This design was run with a modified .lib file in place of the original IHP SG13G2 PDK's. Gate delays, capacitances and power were changed (see the excerpt below), so these are not the results of the original IHP SG13G2. The PDK's .lef, .gds and wire RC files are unchanged.

## src/rtl/video_timing.sv

```systemverilog
// video_timing: raster timing generator (default 1024x768@60, XGA).
// Presents registered pixel coordinates, sync, blanking and line/frame
// strobes, and counts completed frames. Advances one pixel per enabled clk.
module video_timing #(
    parameter int unsigned H_ACTIVE = 1024,
    parameter int unsigned H_FP     = 24,
    parameter int unsigned H_SYNC   = 136,
    parameter int unsigned H_BP     = 160,
    parameter int unsigned V_ACTIVE = 768,
    parameter int unsigned V_FP     = 3,
    parameter int unsigned V_SYNC   = 6,
    parameter int unsigned V_BP     = 29,
    parameter bit          H_POL    = 1'b0,
    parameter bit          V_POL    = 1'b0
) (
    input  logic       clk,
    input  logic       rst_n,
    input  logic       pix_en,
    output logic       hsync,
    output logic       vsync,
    output logic       video_active,
    output logic [9:0] pix_x,
    output logic [9:0] pix_y,
    output logic       line_start,
    output logic       frame_start,
    output logic [7:0] frame_count
);

    localparam int unsigned H_TOTAL = H_ACTIVE + H_FP + H_SYNC + H_BP;
    localparam int unsigned V_TOTAL = V_ACTIVE + V_FP + V_SYNC + V_BP;

    localparam logic [10:0] H_LAST   = 11'(H_TOTAL - 1);
    localparam logic [10:0] H_ACT    = 11'(H_ACTIVE);
    localparam logic [10:0] HS_BEGIN = 11'(H_ACTIVE + H_FP);
    localparam logic [10:0] HS_END   = 11'(H_ACTIVE + H_FP + H_SYNC);
    localparam logic [9:0]  V_LAST   = 10'(V_TOTAL - 1);
    localparam logic [9:0]  V_ACT    = 10'(V_ACTIVE);
    localparam logic [9:0]  VS_BEGIN = 10'(V_ACTIVE + V_FP);
    localparam logic [9:0]  VS_END   = 10'(V_ACTIVE + V_FP + V_SYNC);

    logic [10:0] h_cnt;
    logic [9:0]  v_cnt;

    logic h_vis, v_vis, h_sync_win, v_sync_win;
    logic h_first, v_first, h_last, v_last;

    // Decode of the raster position currently being presented
    always_comb begin
        h_vis      = (h_cnt < H_ACT);
        v_vis      = (v_cnt < V_ACT);
        h_sync_win = (h_cnt >= HS_BEGIN) && (h_cnt < HS_END);
        v_sync_win = (v_cnt >= VS_BEGIN) && (v_cnt < VS_END);
        h_first    = (h_cnt == '0);
        v_first    = (v_cnt == '0);
        h_last     = (h_cnt == H_LAST);
        v_last     = (v_cnt == V_LAST);
    end

    // Raster counters: h wraps every line, v steps on the h wrap
    always_ff @(posedge clk or negedge rst_n) begin
        if (!rst_n) begin
            h_cnt <= '0;
            v_cnt <= '0;
        end else if (pix_en) begin
            if (h_last) begin
                h_cnt <= '0;
                v_cnt <= v_last ? '0 : v_cnt + 10'd1;
            end else begin
                h_cnt <= h_cnt + 11'd1;
            end
        end
    end

    // Registered outputs; strobes are single-clk even with sparse enables
    always_ff @(posedge clk or negedge rst_n) begin
        if (!rst_n) begin
            hsync        <= !H_POL;
            vsync        <= !V_POL;
            video_active <= 1'b0;
            pix_x        <= '0;
            pix_y        <= '0;
            line_start   <= 1'b0;
            frame_start  <= 1'b0;
            frame_count  <= '0;
        end else if (pix_en) begin
            hsync        <= h_sync_win ? H_POL : !H_POL;
            // vsync only moves on line boundaries so it spans whole lines
            if (h_first)
                vsync    <= v_sync_win ? V_POL : !V_POL;
            video_active <= h_vis && v_vis;
            pix_x        <= h_vis ? h_cnt[9:0] : '0;
            pix_y        <= v_cnt;
            line_start   <= h_first;
            frame_start  <= h_first && v_first;
            if (h_last && v_last)
                frame_count <= frame_count + 8'd1;
        end else begin
            line_start   <= 1'b0;
            frame_start  <= 1'b0;
        end
    end

endmodule

```

## config.mk

```make
export PLATFORM = ihp-sg13g2
export DESIGN_NAME = video_timing
export DESIGN_NICKNAME = d
export VERILOG_FILES = /design/src/rtl/video_timing.sv
export SDC_FILE = /design/constraint.sdc
export NUM_CORES = 1
export LEC_CHECK = 0
export ABC_AREA = 1
export BUFFER_PORTS_ARGS = -buffer_cell sg13g2_buf_2
export CORE_MARGIN = 35
export CORE_UTILIZATION = 48
export CTS_CLUSTER_DIAMETER = 30
export DETAILED_ROUTE_END_ITERATION = 12
export LIB_FILES = /design/modified/sg13g2_stdcell_typ_1p20V_25C.lib
export PLACE_DENSITY = 0.7
export SYNTH_ARGS = -nofsm -noshare
export SYNTH_HDL_FRONTEND = slang
export SYNTH_SLANG_ARGS = --single-unit
```

## constraint.sdc

```tcl
create_clock -name clk -period 1 [get_ports clk]
set_clock_uncertainty 0.05 [all_clocks]
set_input_delay 0.2 -clock clk [delete_from_list [all_inputs] [get_ports clk]]
set_output_delay 0.2 -clock clk [all_outputs]
set_load 0.05 [all_outputs]
```

## ihp-sg13g2_excerpts/config.mk

```make
# From ihp-sg13g2/config.mk (excerpt)
# A value set with ?= is a default, which the design's own settings replace.
export DONT_USE_CELLS += \
sg13g2_lgcp_1 \
sg13g2_sighold \
sg13g2_slgcp_1 \
sg13g2_dfrbp_2
export IO_PLACER_V ?= Metal2
export IO_PLACER_H ?= Metal3
export CORE_MARGIN ?= 17.5
export PLACE_DENSITY ?= 0.65
export MIN_ROUTING_LAYER    ?= Metal2
export MAX_ROUTING_LAYER    ?= Metal5
```

## ihp-sg13g2_excerpts/tech.lef

```lef
# From ihp-sg13g2/lef/sg13g2_tech.lef (excerpt)
LAYER Metal2
  TYPE ROUTING ;
  DIRECTION VERTICAL ;
  PITCH 0.48 ;
  WIDTH 0.20 ;
END Metal2
LAYER Metal3
  TYPE ROUTING ;
  DIRECTION HORIZONTAL ;
  PITCH 0.42 ;
  WIDTH 0.20 ;
END Metal3
LAYER Metal4
  TYPE ROUTING ;
  DIRECTION VERTICAL ;
  PITCH 0.48 ;
  WIDTH 0.20 ;
END Metal4
LAYER Metal5
  TYPE ROUTING ;
  DIRECTION HORIZONTAL ;
  PITCH 0.42 ;
  WIDTH 0.20 ;
END Metal5
# From ihp-sg13g2/lef/sg13g2_stdcell.lef (excerpt)
SITE CoreSite
  CLASS CORE ;
  SIZE 0.48 BY 3.78 ;
END CoreSite
```

## ihp-sg13g2_excerpts/setRC.tcl

```tcl
# From ihp-sg13g2/setRC.tcl (excerpt)
# kohm/um and pF/um, for estimates until the routed wires are extracted.
set_layer_rc -layer Metal2 -resistance 2.53519E-03 -capacitance 1.69121E-04
set_layer_rc -layer Metal3 -resistance 1.54329E-03 -capacitance 1.82832E-04
set_layer_rc -layer Metal4 -resistance 6.31424E-04 -capacitance 1.66454E-04
set_layer_rc -layer Metal5 -resistance 6.84051E-04 -capacitance 8.57431E-05
set_wire_rc -signal -resistance 2.07259E-03 -capacitance 1.73072E-04
set_wire_rc -clock -resistance 2.48603E-03 -capacitance 1.44812E-04
```

## ihp-sg13g2_excerpts/modified/cells.lib

```liberty
/* Modified .lib (not the original IHP SG13G2 values) */
/* An excerpt, not the whole library; the values are the modified ones that the flow read. It holds,
   for a selection of cell families, the type with the most instances after synthesis. Some cells of
   the worst setup path after layout are included. Some of that path's arcs have their delay table,
   with only the index points near the path's slews and loads. Of an arc's conditions, only those
   that set its delay on the path are kept. The other tables are samples, cut to their first index
   points. Everything else is left out. */
/* /design/modified/sg13g2_stdcell_typ_1p20V_25C.lib (modified) */
library (sg13g2_stdcell_typ_1p20V_25C) {
  delay_model : table_lookup;
  capacitive_load_unit (1,pf);
  leakage_power_unit : "1pW";
  time_unit : "1ns";
  voltage_unit : "1V";
  nom_voltage : 1.2;
  power_lut_template (POWER_7x7ds1) {
    variable_1 : input_transition_time;
    variable_2 : total_output_net_capacitance;
  }
  lu_table_template (TIMING_DELAY_7x7ds1) {
    variable_1 : input_net_transition;
    variable_2 : total_output_net_capacitance;
  }
  power_lut_template (passive_POWER_7x1ds1) {
    variable_1 : input_transition_time;
  }
  cell (sg13g2_a21oi_1) {
    area : 9.072;
    cell_leakage_power : 156.833;
    pin (Y) {
      direction : "output";
      function : "!((A1*A2)+B1)";
      timing () {
        related_pin : "A1";
        timing_sense : negative_unate;
        timing_type : combinational;
        cell_rise (TIMING_DELAY_7x7ds1) {
          index_1 ("0.0186, 0.0966");
          index_2 ("0.001, 0.0234, 0.039");
          values ( \
            "0.0337753, 0.128666, 0.19349", \
            "0.0523064, 0.152037, 0.217166" \
          );
        }
      }
    }
    pin (A1) {
      direction : "input";
      capacitance : 0.00213988;
    }
    pin (A2) {
      direction : "input";
      capacitance : 0.00216514;
    }
    pin (B1) {
      direction : "input";
      capacitance : 0.00204359;
    }
  }
  cell (sg13g2_buf_1) {
    area : 7.2576;
    cell_leakage_power : 268.07;
    pin (X) {
      direction : "output";
      function : "A";
      timing () {
        related_pin : "A";
        timing_sense : positive_unate;
        timing_type : combinational;
        cell_fall (TIMING_DELAY_7x7ds1) {
          index_1 ("0.0186, 0.0966");
          index_2 ("0.001, 0.0234");
          values ( \
            "0.0374158, 0.0766026", \
            "0.0606917, 0.100917" \
          );
        }
      }
    }
    pin (A) {
      direction : "input";
      capacitance : 0.00183335;
    }
  }
  cell (sg13g2_dfrbpq_1) {
    area : 48.9888;
    cell_leakage_power : 765.774;
    pin (Q) {
      direction : "output";
      function : "IQ";
      timing () {
        related_pin : "CLK";
        timing_sense : non_unate;
        timing_type : rising_edge;
        cell_rise (TIMING_DELAY_7x7ds1) {
          index_1 ("0.0186, 0.0966");
          index_2 ("0.001, 0.0234, 0.039");
          values ( \
            "0.209458, 0.296885, 0.354928", \
            "0.259803, 0.348001, 0.4062" \
          );
        }
      }
    }
    pin (CLK) {
      direction : "input";
      capacitance : 0.00213265;
      internal_power () {
        rise_power (passive_POWER_7x1ds1) {
          index_1 ("0.0186, 0.0966");
          values ( \
            "0.013698, 0.013219" \
          );
        }
      }
    }
    pin (D) {
      direction : "input";
      capacitance : 0.00109311;
    }
    pin (RESET_B) {
      direction : "input";
      capacitance : 0.00391673;
    }
    ff (IQ,IQN) {
      clear : "RESET_B'";
      clocked_on : "CLK";
      next_state : "D";
    }
  }
  cell (sg13g2_inv_1) {
    area : 5.4432;
    cell_leakage_power : 126.006;
    pin (Y) {
      direction : "output";
      function : "!(A)";
      timing () {
        related_pin : "A";
        timing_sense : negative_unate;
        timing_type : combinational;
        cell_rise (TIMING_DELAY_7x7ds1) {
          index_1 ("0.0186, 0.0966, 0.174");
          index_2 ("0.001, 0.0234");
          values ( \
            "0.0152179, 0.0628237", \
            "0.0294767, 0.0942605", \
            "0.0365999, 0.119162" \
          );
        }
      }
    }
    pin (A) {
      direction : "input";
      capacitance : 0.00246601;
    }
  }
  cell (sg13g2_mux2_1) {
    area : 18.144;
    cell_leakage_power : 628.164;
    pin (X) {
      direction : "output";
      function : "(!S*A0)+(S*A1)";
      timing () {
        related_pin : "A0";
        timing_sense : positive_unate;
        timing_type : combinational;
        cell_rise (TIMING_DELAY_7x7ds1) {
          index_1 ("0.0186, 0.0966, 0.174");
          index_2 ("0.001, 0.0234");
          values ( \
            "0.074652, 0.141382", \
            "0.108209, 0.175254", \
            "0.131045, 0.198933" \
          );
        }
      }
    }
    pin (A0) {
      direction : "input";
      capacitance : 0.00269713;
    }
    pin (A1) {
      direction : "input";
      capacitance : 0.00279807;
    }
    pin (S) {
      direction : "input";
      capacitance : 0.0048988;
    }
  }
  cell (sg13g2_nand2_1) {
    area : 7.2576;
    cell_leakage_power : 155.992;
    pin (Y) {
      direction : "output";
      function : "!(A*B)";
      internal_power () {
        related_pin : "B";
        rise_power (POWER_7x7ds1) {
          index_1 ("0.0186, 0.0966, 0.174");
          index_2 ("0.001, 0.0234, 0.039");
          values ( \
            "0.00385548, 0.00414709, 0.00409831", \
            "0.00355396, 0.00387803, 0.0038883", \
            "0.00378391, 0.00375615, 0.00382949" \
          );
        }
      }
    }
    pin (A) {
      direction : "input";
      capacitance : 0.00242418;
    }
    pin (B) {
      direction : "input";
      capacitance : 0.00250162;
    }
  }
  cell (sg13g2_nand2_2) {
    area : 10.8864;
    pin (Y) {
      direction : "output";
      function : "!(A*B)";
      timing () {
        related_pin : "B";
        timing_sense : negative_unate;
        timing_type : combinational;
        cell_fall (TIMING_DELAY_7x7ds1) {
          index_1 ("0.0186, 0.0966, 0.174");
          index_2 ("0.001, 0.0468, 0.078");
          values ( \
            "0.0238133, 0.0945613, 0.141771", \
            "0.0407224, 0.120809, 0.168526", \
            "0.0502157, 0.143209, 0.193089" \
          );
        }
      }
    }
    pin (A) {
      direction : "input";
      capacitance : 0.00469696;
    }
    pin (B) {
      direction : "input";
      capacitance : 0.00479903;
    }
  }
  cell (sg13g2_nand2b_2) {
    area : 14.5152;
    pin (Y) {
      direction : "output";
      function : "!(!A_N*B)";
      timing () {
        related_pin : "B";
        timing_sense : negative_unate;
        timing_type : combinational;
        cell_fall (TIMING_DELAY_7x7ds1) {
          index_1 ("0.0186, 0.0966");
          index_2 ("0.001, 0.0468, 0.078");
          values ( \
            "0.0195225, 0.0916582, 0.139031", \
            "0.0344694, 0.120967, 0.168874" \
          );
        }
      }
    }
    pin (A_N) {
      direction : "input";
      capacitance : 0.00184773;
    }
    pin (B) {
      direction : "input";
      capacitance : 0.00471715;
    }
  }
  cell (sg13g2_nor2_1) {
    area : 7.2576;
    cell_leakage_power : 98.679;
    pin (Y) {
      direction : "output";
      function : "!(A+B)";
      internal_power () {
        related_pin : "B";
        rise_power (POWER_7x7ds1) {
          index_1 ("0.0186, 0.0966, 0.174");
          index_2 ("0.001, 0.0234, 0.039");
          values ( \
            "0.00266232, 0.00316028, 0.00316326", \
            "0.00256289, 0.00285839, 0.00290072", \
            "0.00274655, 0.00283202, 0.00285472" \
          );
        }
      }
    }
    pin (A) {
      direction : "input";
      capacitance : 0.00231092;
    }
    pin (B) {
      direction : "input";
      capacitance : 0.00221849;
    }
  }
  cell (sg13g2_nor2_2) {
    area : 10.8864;
    pin (Y) {
      direction : "output";
      function : "!(A+B)";
      timing () {
        related_pin : "A";
        timing_sense : negative_unate;
        timing_type : combinational;
        cell_rise (TIMING_DELAY_7x7ds1) {
          index_1 ("0.0186, 0.0966, 0.174");
          index_2 ("0.001, 0.0234");
          values ( \
            "0.0299399, 0.0807143", \
            "0.0476734, 0.104042", \
            "0.0566887, 0.122155" \
          );
        }
      }
    }
    pin (A) {
      direction : "input";
      capacitance : 0.00441052;
    }
    pin (B) {
      direction : "input";
      capacitance : 0.00425928;
    }
  }
  cell (sg13g2_nor3_2) {
    area : 16.3296;
    pin (Y) {
      direction : "output";
      function : "!(A+B+C)";
      timing () {
        related_pin : "C";
        timing_sense : negative_unate;
        timing_type : combinational;
        cell_rise (TIMING_DELAY_7x7ds1) {
          index_1 ("0.0186, 0.0966");
          index_2 ("0.001, 0.0468, 0.078");
          values ( \
            "0.0351864, 0.19268, 0.296977", \
            "0.0528408, 0.214958, 0.3198" \
          );
        }
      }
    }
    pin (A) {
      direction : "input";
      capacitance : 0.00437736;
    }
    pin (B) {
      direction : "input";
      capacitance : 0.00437137;
    }
    pin (C) {
      direction : "input";
      capacitance : 0.00423461;
    }
  }
  cell (sg13g2_o21ai_1) {
    area : 9.072;
    cell_leakage_power : 198.825;
    pin (Y) {
      direction : "output";
      function : "!((A1+A2)*B1)";
      timing () {
        related_pin : "A1";
        timing_sense : negative_unate;
        timing_type : combinational;
        cell_rise (TIMING_DELAY_7x7ds1) {
          index_1 ("0.0186, 0.0966");
          index_2 ("0.001, 0.0234, 0.039");
          values ( \
            "0.0815466, 0.272825, 0.4038", \
            "0.116325, 0.312359, 0.44368" \
          );
        }
      }
    }
    pin (A1) {
      direction : "input";
      capacitance : 0.00310183;
    }
    pin (A2) {
      direction : "input";
      capacitance : 0.00307335;
    }
    pin (B1) {
      direction : "input";
      capacitance : 0.00295286;
    }
  }
  cell (sg13g2_xnor2_1) {
    area : 14.5152;
    cell_leakage_power : 327.209;
    pin (Y) {
      direction : "output";
      function : "!(A^B)";
    }
    pin (A) {
      direction : "input";
      capacitance : 0.00393525;
    }
    pin (B) {
      direction : "input";
      capacitance : 0.00356182;
    }
  }
  cell (sg13g2_xor2_1) {
    area : 14.5152;
    pin (X) {
      direction : "output";
      function : "(A^B)";
      timing () {
        related_pin : "B";
        timing_sense : positive_unate;
        timing_type : combinational;
        when : "!A";
        cell_rise (TIMING_DELAY_7x7ds1) {
          index_1 ("0.0186, 0.0966");
          index_2 ("0.001, 0.0234");
          values ( \
            "0.0613842, 0.166745", \
            "0.0870643, 0.194206" \
          );
        }
      }
    }
    pin (A) {
      direction : "input";
      capacitance : 0.00402169;
    }
    pin (B) {
      direction : "input";
      capacitance : 0.00359493;
    }
  }
}
```

(results with the modified .lib)
# Cells and area after synthesis, for the excerpt's cell types
# synth_cells_by_type
cell_type,count,total_area_um2
dfrbpq_1,54,2645.4
nand2_1,34,246.8
nor2_1,33,239.5
inv_1,29,157.9
a21oi_1,18,163.3
xnor2_1,12,174.2
o21ai_1,9,81.6
nor3_2,5,81.6
xor2_1,4,58.1
buf_1,3,21.8
mux2_1,2,36.3
nor2_2,2,21.8
nand2b_2,1,14.5
nand2_2,1,10.9
other types (13),50,518.9
total,257,4472.5

# Worst setup path after layout, arc by arc
# With extracted wires. A load is pins plus wire; the timer also models wire resistance, so a delay can differ from the table's value at that load.
# layout_path_start
path_kind,reg2reg
launch_clock_arrival_ns,0.1504
# layout_path_arcs
cell_type,pins,edges,input_wire_delay_ns,input_slew_ns,output_load_pF,cell_delay_ns,out_arrival_ns
dfrbpq_1,CLK->Q,rise->rise,0.0000,0.0316,0.0095,0.2509,0.4012
nand2_2,B->Y,rise->fall,0.0001,0.0643,0.0136,0.0546,0.4559
nor3_2,C->Y,fall->rise,0.0002,0.0407,0.0098,0.0706,0.5267
nand2_2,B->Y,rise->fall,0.0001,0.0733,0.0088,0.0487,0.5756
nor2_2,A->Y,fall->rise,0.0001,0.0298,0.0114,0.0564,0.6321
nand2b_2,B->Y,rise->fall,0.0001,0.0493,0.0331,0.0794,0.7116
buf_1,A->X,fall->fall,0.0007,0.0793,0.0055,0.0636,0.7759
nor3_2,C->Y,fall->rise,0.0001,0.0201,0.0127,0.0756,0.8516
xor2_1,B->X,rise->rise,0.0002,0.0851,0.0018,0.0870,0.9388
# layout_path_end
t_arrival_ns,0.9388
required_time_ns,0.9413
slack_ns,0.0025

(results with the modified .lib)
==> parameters.txt <==
Parameter                              Value

Synthesis
  Most numerous cell in the Yosys netlist ... sg13g2_dfrbpq_1
  Count of cell types in the netlist ... 27
  Top cells by instance count after synthesis ... sg13g2_dfrbpq_1, sg13g2_nand2_1, sg13g2_nor2_1
  Net count of the mapped netlist ... 260
  Flops & latches, synth ... 54
  Mean instance size in the synthesized netlist ... 17.40 sq um
  Cell types occupying the most area after synthesis ... sg13g2_dfrbpq_1, sg13g2_nand2_1, sg13g2_nor2_1, sg13g2_xnor2_1, sg13g2_a21oi_1
  Seq/Total Area, Yosys ... 59.15%
  Most used flip-flop cell after synthesis ... sg13g2_dfrbpq_1
  Synth warnings ... 1
  Synth area leader ... sg13g2_dfrbpq_1
  Portion of synthesized cell area occupied by the leading cell type ... 59.15%
  Cell area after technology mapping ... 0.004472 sq mm
  Gate Count Post-Synth ... 257

Hold path
  Classification of the worst-slack hold path ... primary input to asynchronous set/reset pin

Route
  Via count ... 1977
  DRC viols ... 0
  WL Metal4 ... 83 microns
  DRT Wirelength ... 8453 microns
  First-pass iteration count of the detailed router ... 4
  Antenna-violating nets left ... 0
  Number of design-rule violations left by the first detailed-router iteration ... 80
  Metal2 Wirelength ... 4090 microns
  Top metal layer carrying routed signals ... Metal4
  Metal3 Wirelength ... 4279 microns
  Routed len/inst ... 23.95 microns
  Vias per cell ... 5.601

Finish
  Final #Nets ... 351
  Post-layout utilization of the core ... 61.48%
  Fraction of layout cells with a size suffix above 1 ... 26.35%
  Area growth from synthesis to layout ... 20.32%
  Diodes inserted ... 0
  Fill cell count ... 465

Timing
  Number of max-fanout violations in the final report ... 0
  Period utilization ... 99.75%
  Slew at the pin with the worst max-slew slack ... 0.1346 ns
  Worst slew slack as a fraction of its limit ... 94.63%
  Highest Clock Rate ... 1003 MHz
  Minimum clock period ... 0.9975 ns
  Setup TNS ... 0 ns
  Final Hold Fails ... 0
  Total setup violations reported at the end of the flow ... 0
  Unrepaired setup endpoints after global routing ... yes
  Number of slew-limit violations in the final report ... 0

GRT
  Via count of the first global-routing pass ... 2123
  Antenna violations before repair ... 0
  GR Overflow Total ... 0
  Overall track demand over capacity in global routing ... 4.124%
  Global-route wire length before repair ... 13200 microns
  Largest net degree at the start of global routing ... 9

Setup path
  Worst setup path endpoint ... frame_count[4]$_DFFE_PN0P_
  Reg2reg setup slack ... 0.003 ns
  Critical Path RT ... 0.94 ns
  Critical Path End Type ... register
  Maximum single-stage delay on the critical path ... 0.25 ns
  Top Family by Delay on Critical Path ... simple AND/OR/NAND/NOR gates
  Largest fanout on the critical path ... 8
  Worst setup startpoint ... h_cnt[0]$_DFFE_PN0P_
  CP Class ... register to register
  R2r worst-path depth ... 8
  Reg2reg end ... frame_count[4]$_DFFE_PN0P_
  Nature of the critical path startpoint ... register
  Cells along the critical path ... nand2_2 -> nor3_2 -> nand2_2 -> nor2_2 -> nand2b_2 -> buf_1 -> nor3_2 -> xor2_1
  Worst Path Buf+Inv ... 1
  Data arrival time of the critical path ... 0.94 ns
  Reg-to-reg startpoint ... h_cnt[0]$_DFFE_PN0P_
  WP depth ... 8
  Slowest cell on crit path ... sg13g2_dfrbpq_1

Placement
  Final weighted congestion in routability-driven placement ... 0.4913
  HPWL after DPL ... 6591 microns
  # port buffers ... 35

Flow run
  Max capacitance violation total ... 0

Die
  Die Span Y ... 166.5 microns
  Standard cell core area ... 0.008753 sq mm
  Width of the chip ... 166.5 microns
  Floorplan die area ... 0.02773 sq mm
  Number of placement rows ... 24
  Starting density of the core ... 51.10%
  Number of well taps ... 0
  Top-level I/O count ... 36

Power and ir drop
  Largest vdd supply drop ... 10.17 mV
  PwrDens ... 1045 mW/mm^2
  Static leakage ... 316.5 nW
  Total power after layout ... 5.622 mW

Clock network
  Cell at the root of the clock tree ... sg13g2_buf_4
  TritonCTS buffer count ... 9
  Worst-skew pair later-pin latency ... 0.15 ns
  Clock Pin Slew Worst Setup and Hold Paths ... 0.03 ns
  CTS max path bufs ... 2
  Clock tree from TritonCTS ... built
  Maximum level of the CTS H-tree ... 3
  # clock sinks ... 54
  Hold Buf Count CTS ... 0

Run status
  Outcome ... complete, no violations
-- how the worst min path moves through the flow --
stage	from	end	slack, ns	cells past startpoint
floorplan	h_cnt[4]$_DFFE_PN0P_	h_cnt[4]$_DFFE_PN0P_	0.27	2
global placement	pix_y[3]$_DFFE_PN0P_	pix_y[3]$_DFFE_PN0P_	0.27	2
detailed placement	pix_y[9]$_DFFE_PN0P_	pix_y[9]$_DFFE_PN0P_	0.27	2
CTS	rst_n	frame_count[3]$_DFFE_PN0P_	0.21	1
global route	rst_n	frame_count[3]$_DFFE_PN0P_	0.21	1
finish	rst_n	frame_count[3]$_DFFE_PN0P_	0.22	1
-- layout by cell type, fill, tap and decap left out --
cell type        count
sg13g2_buf_2        48
sg13g2_buf_1        44
sg13g2_dfrbpq_1     44
sg13g2_nand2_1      32
sg13g2_inv_1        27
sg13g2_nor2_1       27
sg13g2_a21oi_1      16
sg13g2_xnor2_1      12
sg13g2_nor2b_1      11
sg13g2_dfrbpq_2     10
sg13g2_nand3_1       9
sg13g2_o21ai_1       9
sg13g2_buf_4         9
sg13g2_nor2_2        8
sg13g2_nor3_2        8
sg13g2_nor3_1        7
sg13g2_nand4_1       7
sg13g2_xor2_1        4
sg13g2_a21o_1        4
sg13g2_inv_2         3
sg13g2_nand2_2       3
sg13g2_mux2_1        2
sg13g2_nand2b_1      2
sg13g2_a21oi_2       2
sg13g2_inv_8         1
sg13g2_nand3b_1      1
sg13g2_nor4_1        1
sg13g2_nand2b_2      1
sg13g2_a221oi_1      1
-- layer usage --
metal / vias to the layer above / track usage (%)
Metal1: 1066 / -
Metal2: 893 / 9.041
Metal3: 18 / 7.576
Metal4: 0 / 0
Metal5: - / 0
-- report_power, final --
| group | internal (mW) | total [mW] | switching, mW |
|---|---|---|---|
| Clock | 0.678 | 1.07 | 0.388 |
| Sequential | 3.87 | 3.93 | 0.0600 |
| Combinational | 0.311 | 0.627 | 0.316 |
-- sequential cells by signal, indices dropped and copies added, names as in the netlist, 8 cells and up --
signal       cells
frame_count      8
v_cnt           10
h_cnt           11
pix_y           10
pix_x           10
-- kinds of logic (layout without fill, tap and decap cells) --
| group | Yosys count | after routing | share of synthesized area, % |
|---|---|---|---|
| AND/OR/NAND/NOR | 117 | 117 | 22.47 |
| flip-flops | 54 | 54 | 59.15 |
| buffers and inverters | 36 | 132 | 5.436 |
| AO/OA/AOI/OAI | 32 | 32 | 6.937 |
| XOR/XNOR | 16 | 16 | 5.193 |
| multiplexers | 2 | 2 | 0.8114 |
-- cell type report --
class | count | area, sq um | area share [%]
Timing Repair Buffer | 85 | 700.4 | 13.01
Inverter | 31 | 186.9 | 3.473
Multi-Input combinational cell | 167 | 1646 | 30.58
Sequential cell | 54 | 2664 | 49.49
Clock buffer | 16 | 185.1 | 3.439
-- stage by stage --
stage / hold WS [ns] / instance area (sq um) / cells / setup WS [ns]
after global placement: 0.2690 / 5059 / 330 / 0.04139
final: 0.2201 / 5382 / 353 / 0.002512
after detailed placement: 0.2686 / 5059 / 330 / -0.01302
after global routing: 0.2140 / 5382 / 353 / -0.05339
after floorplan: 0.2685 / 4478 / 257 / 0.02433
after CTS: 0.2114 / 5276 / 350 / 0.004735
-- worst register-to-register path: stages, from the launching register on --
cell             delay [ns]
sg13g2_dfrbpq_1        0.25
sg13g2_nand2_2         0.05
sg13g2_nor3_2          0.07
sg13g2_nand2_2         0.05
sg13g2_nor2_2          0.06
sg13g2_nand2b_2        0.08
sg13g2_buf_1           0.06
sg13g2_nor3_2          0.08
sg13g2_xor2_1          0.09
-- repair_timing --
action	in CTS	in global routing
pin swaps	0	5
setup buffers	4	3
setup endpoints to repair	2	17
gates resized for setup	1	26
No activity file was read; power rests on OpenSTA's default activity.
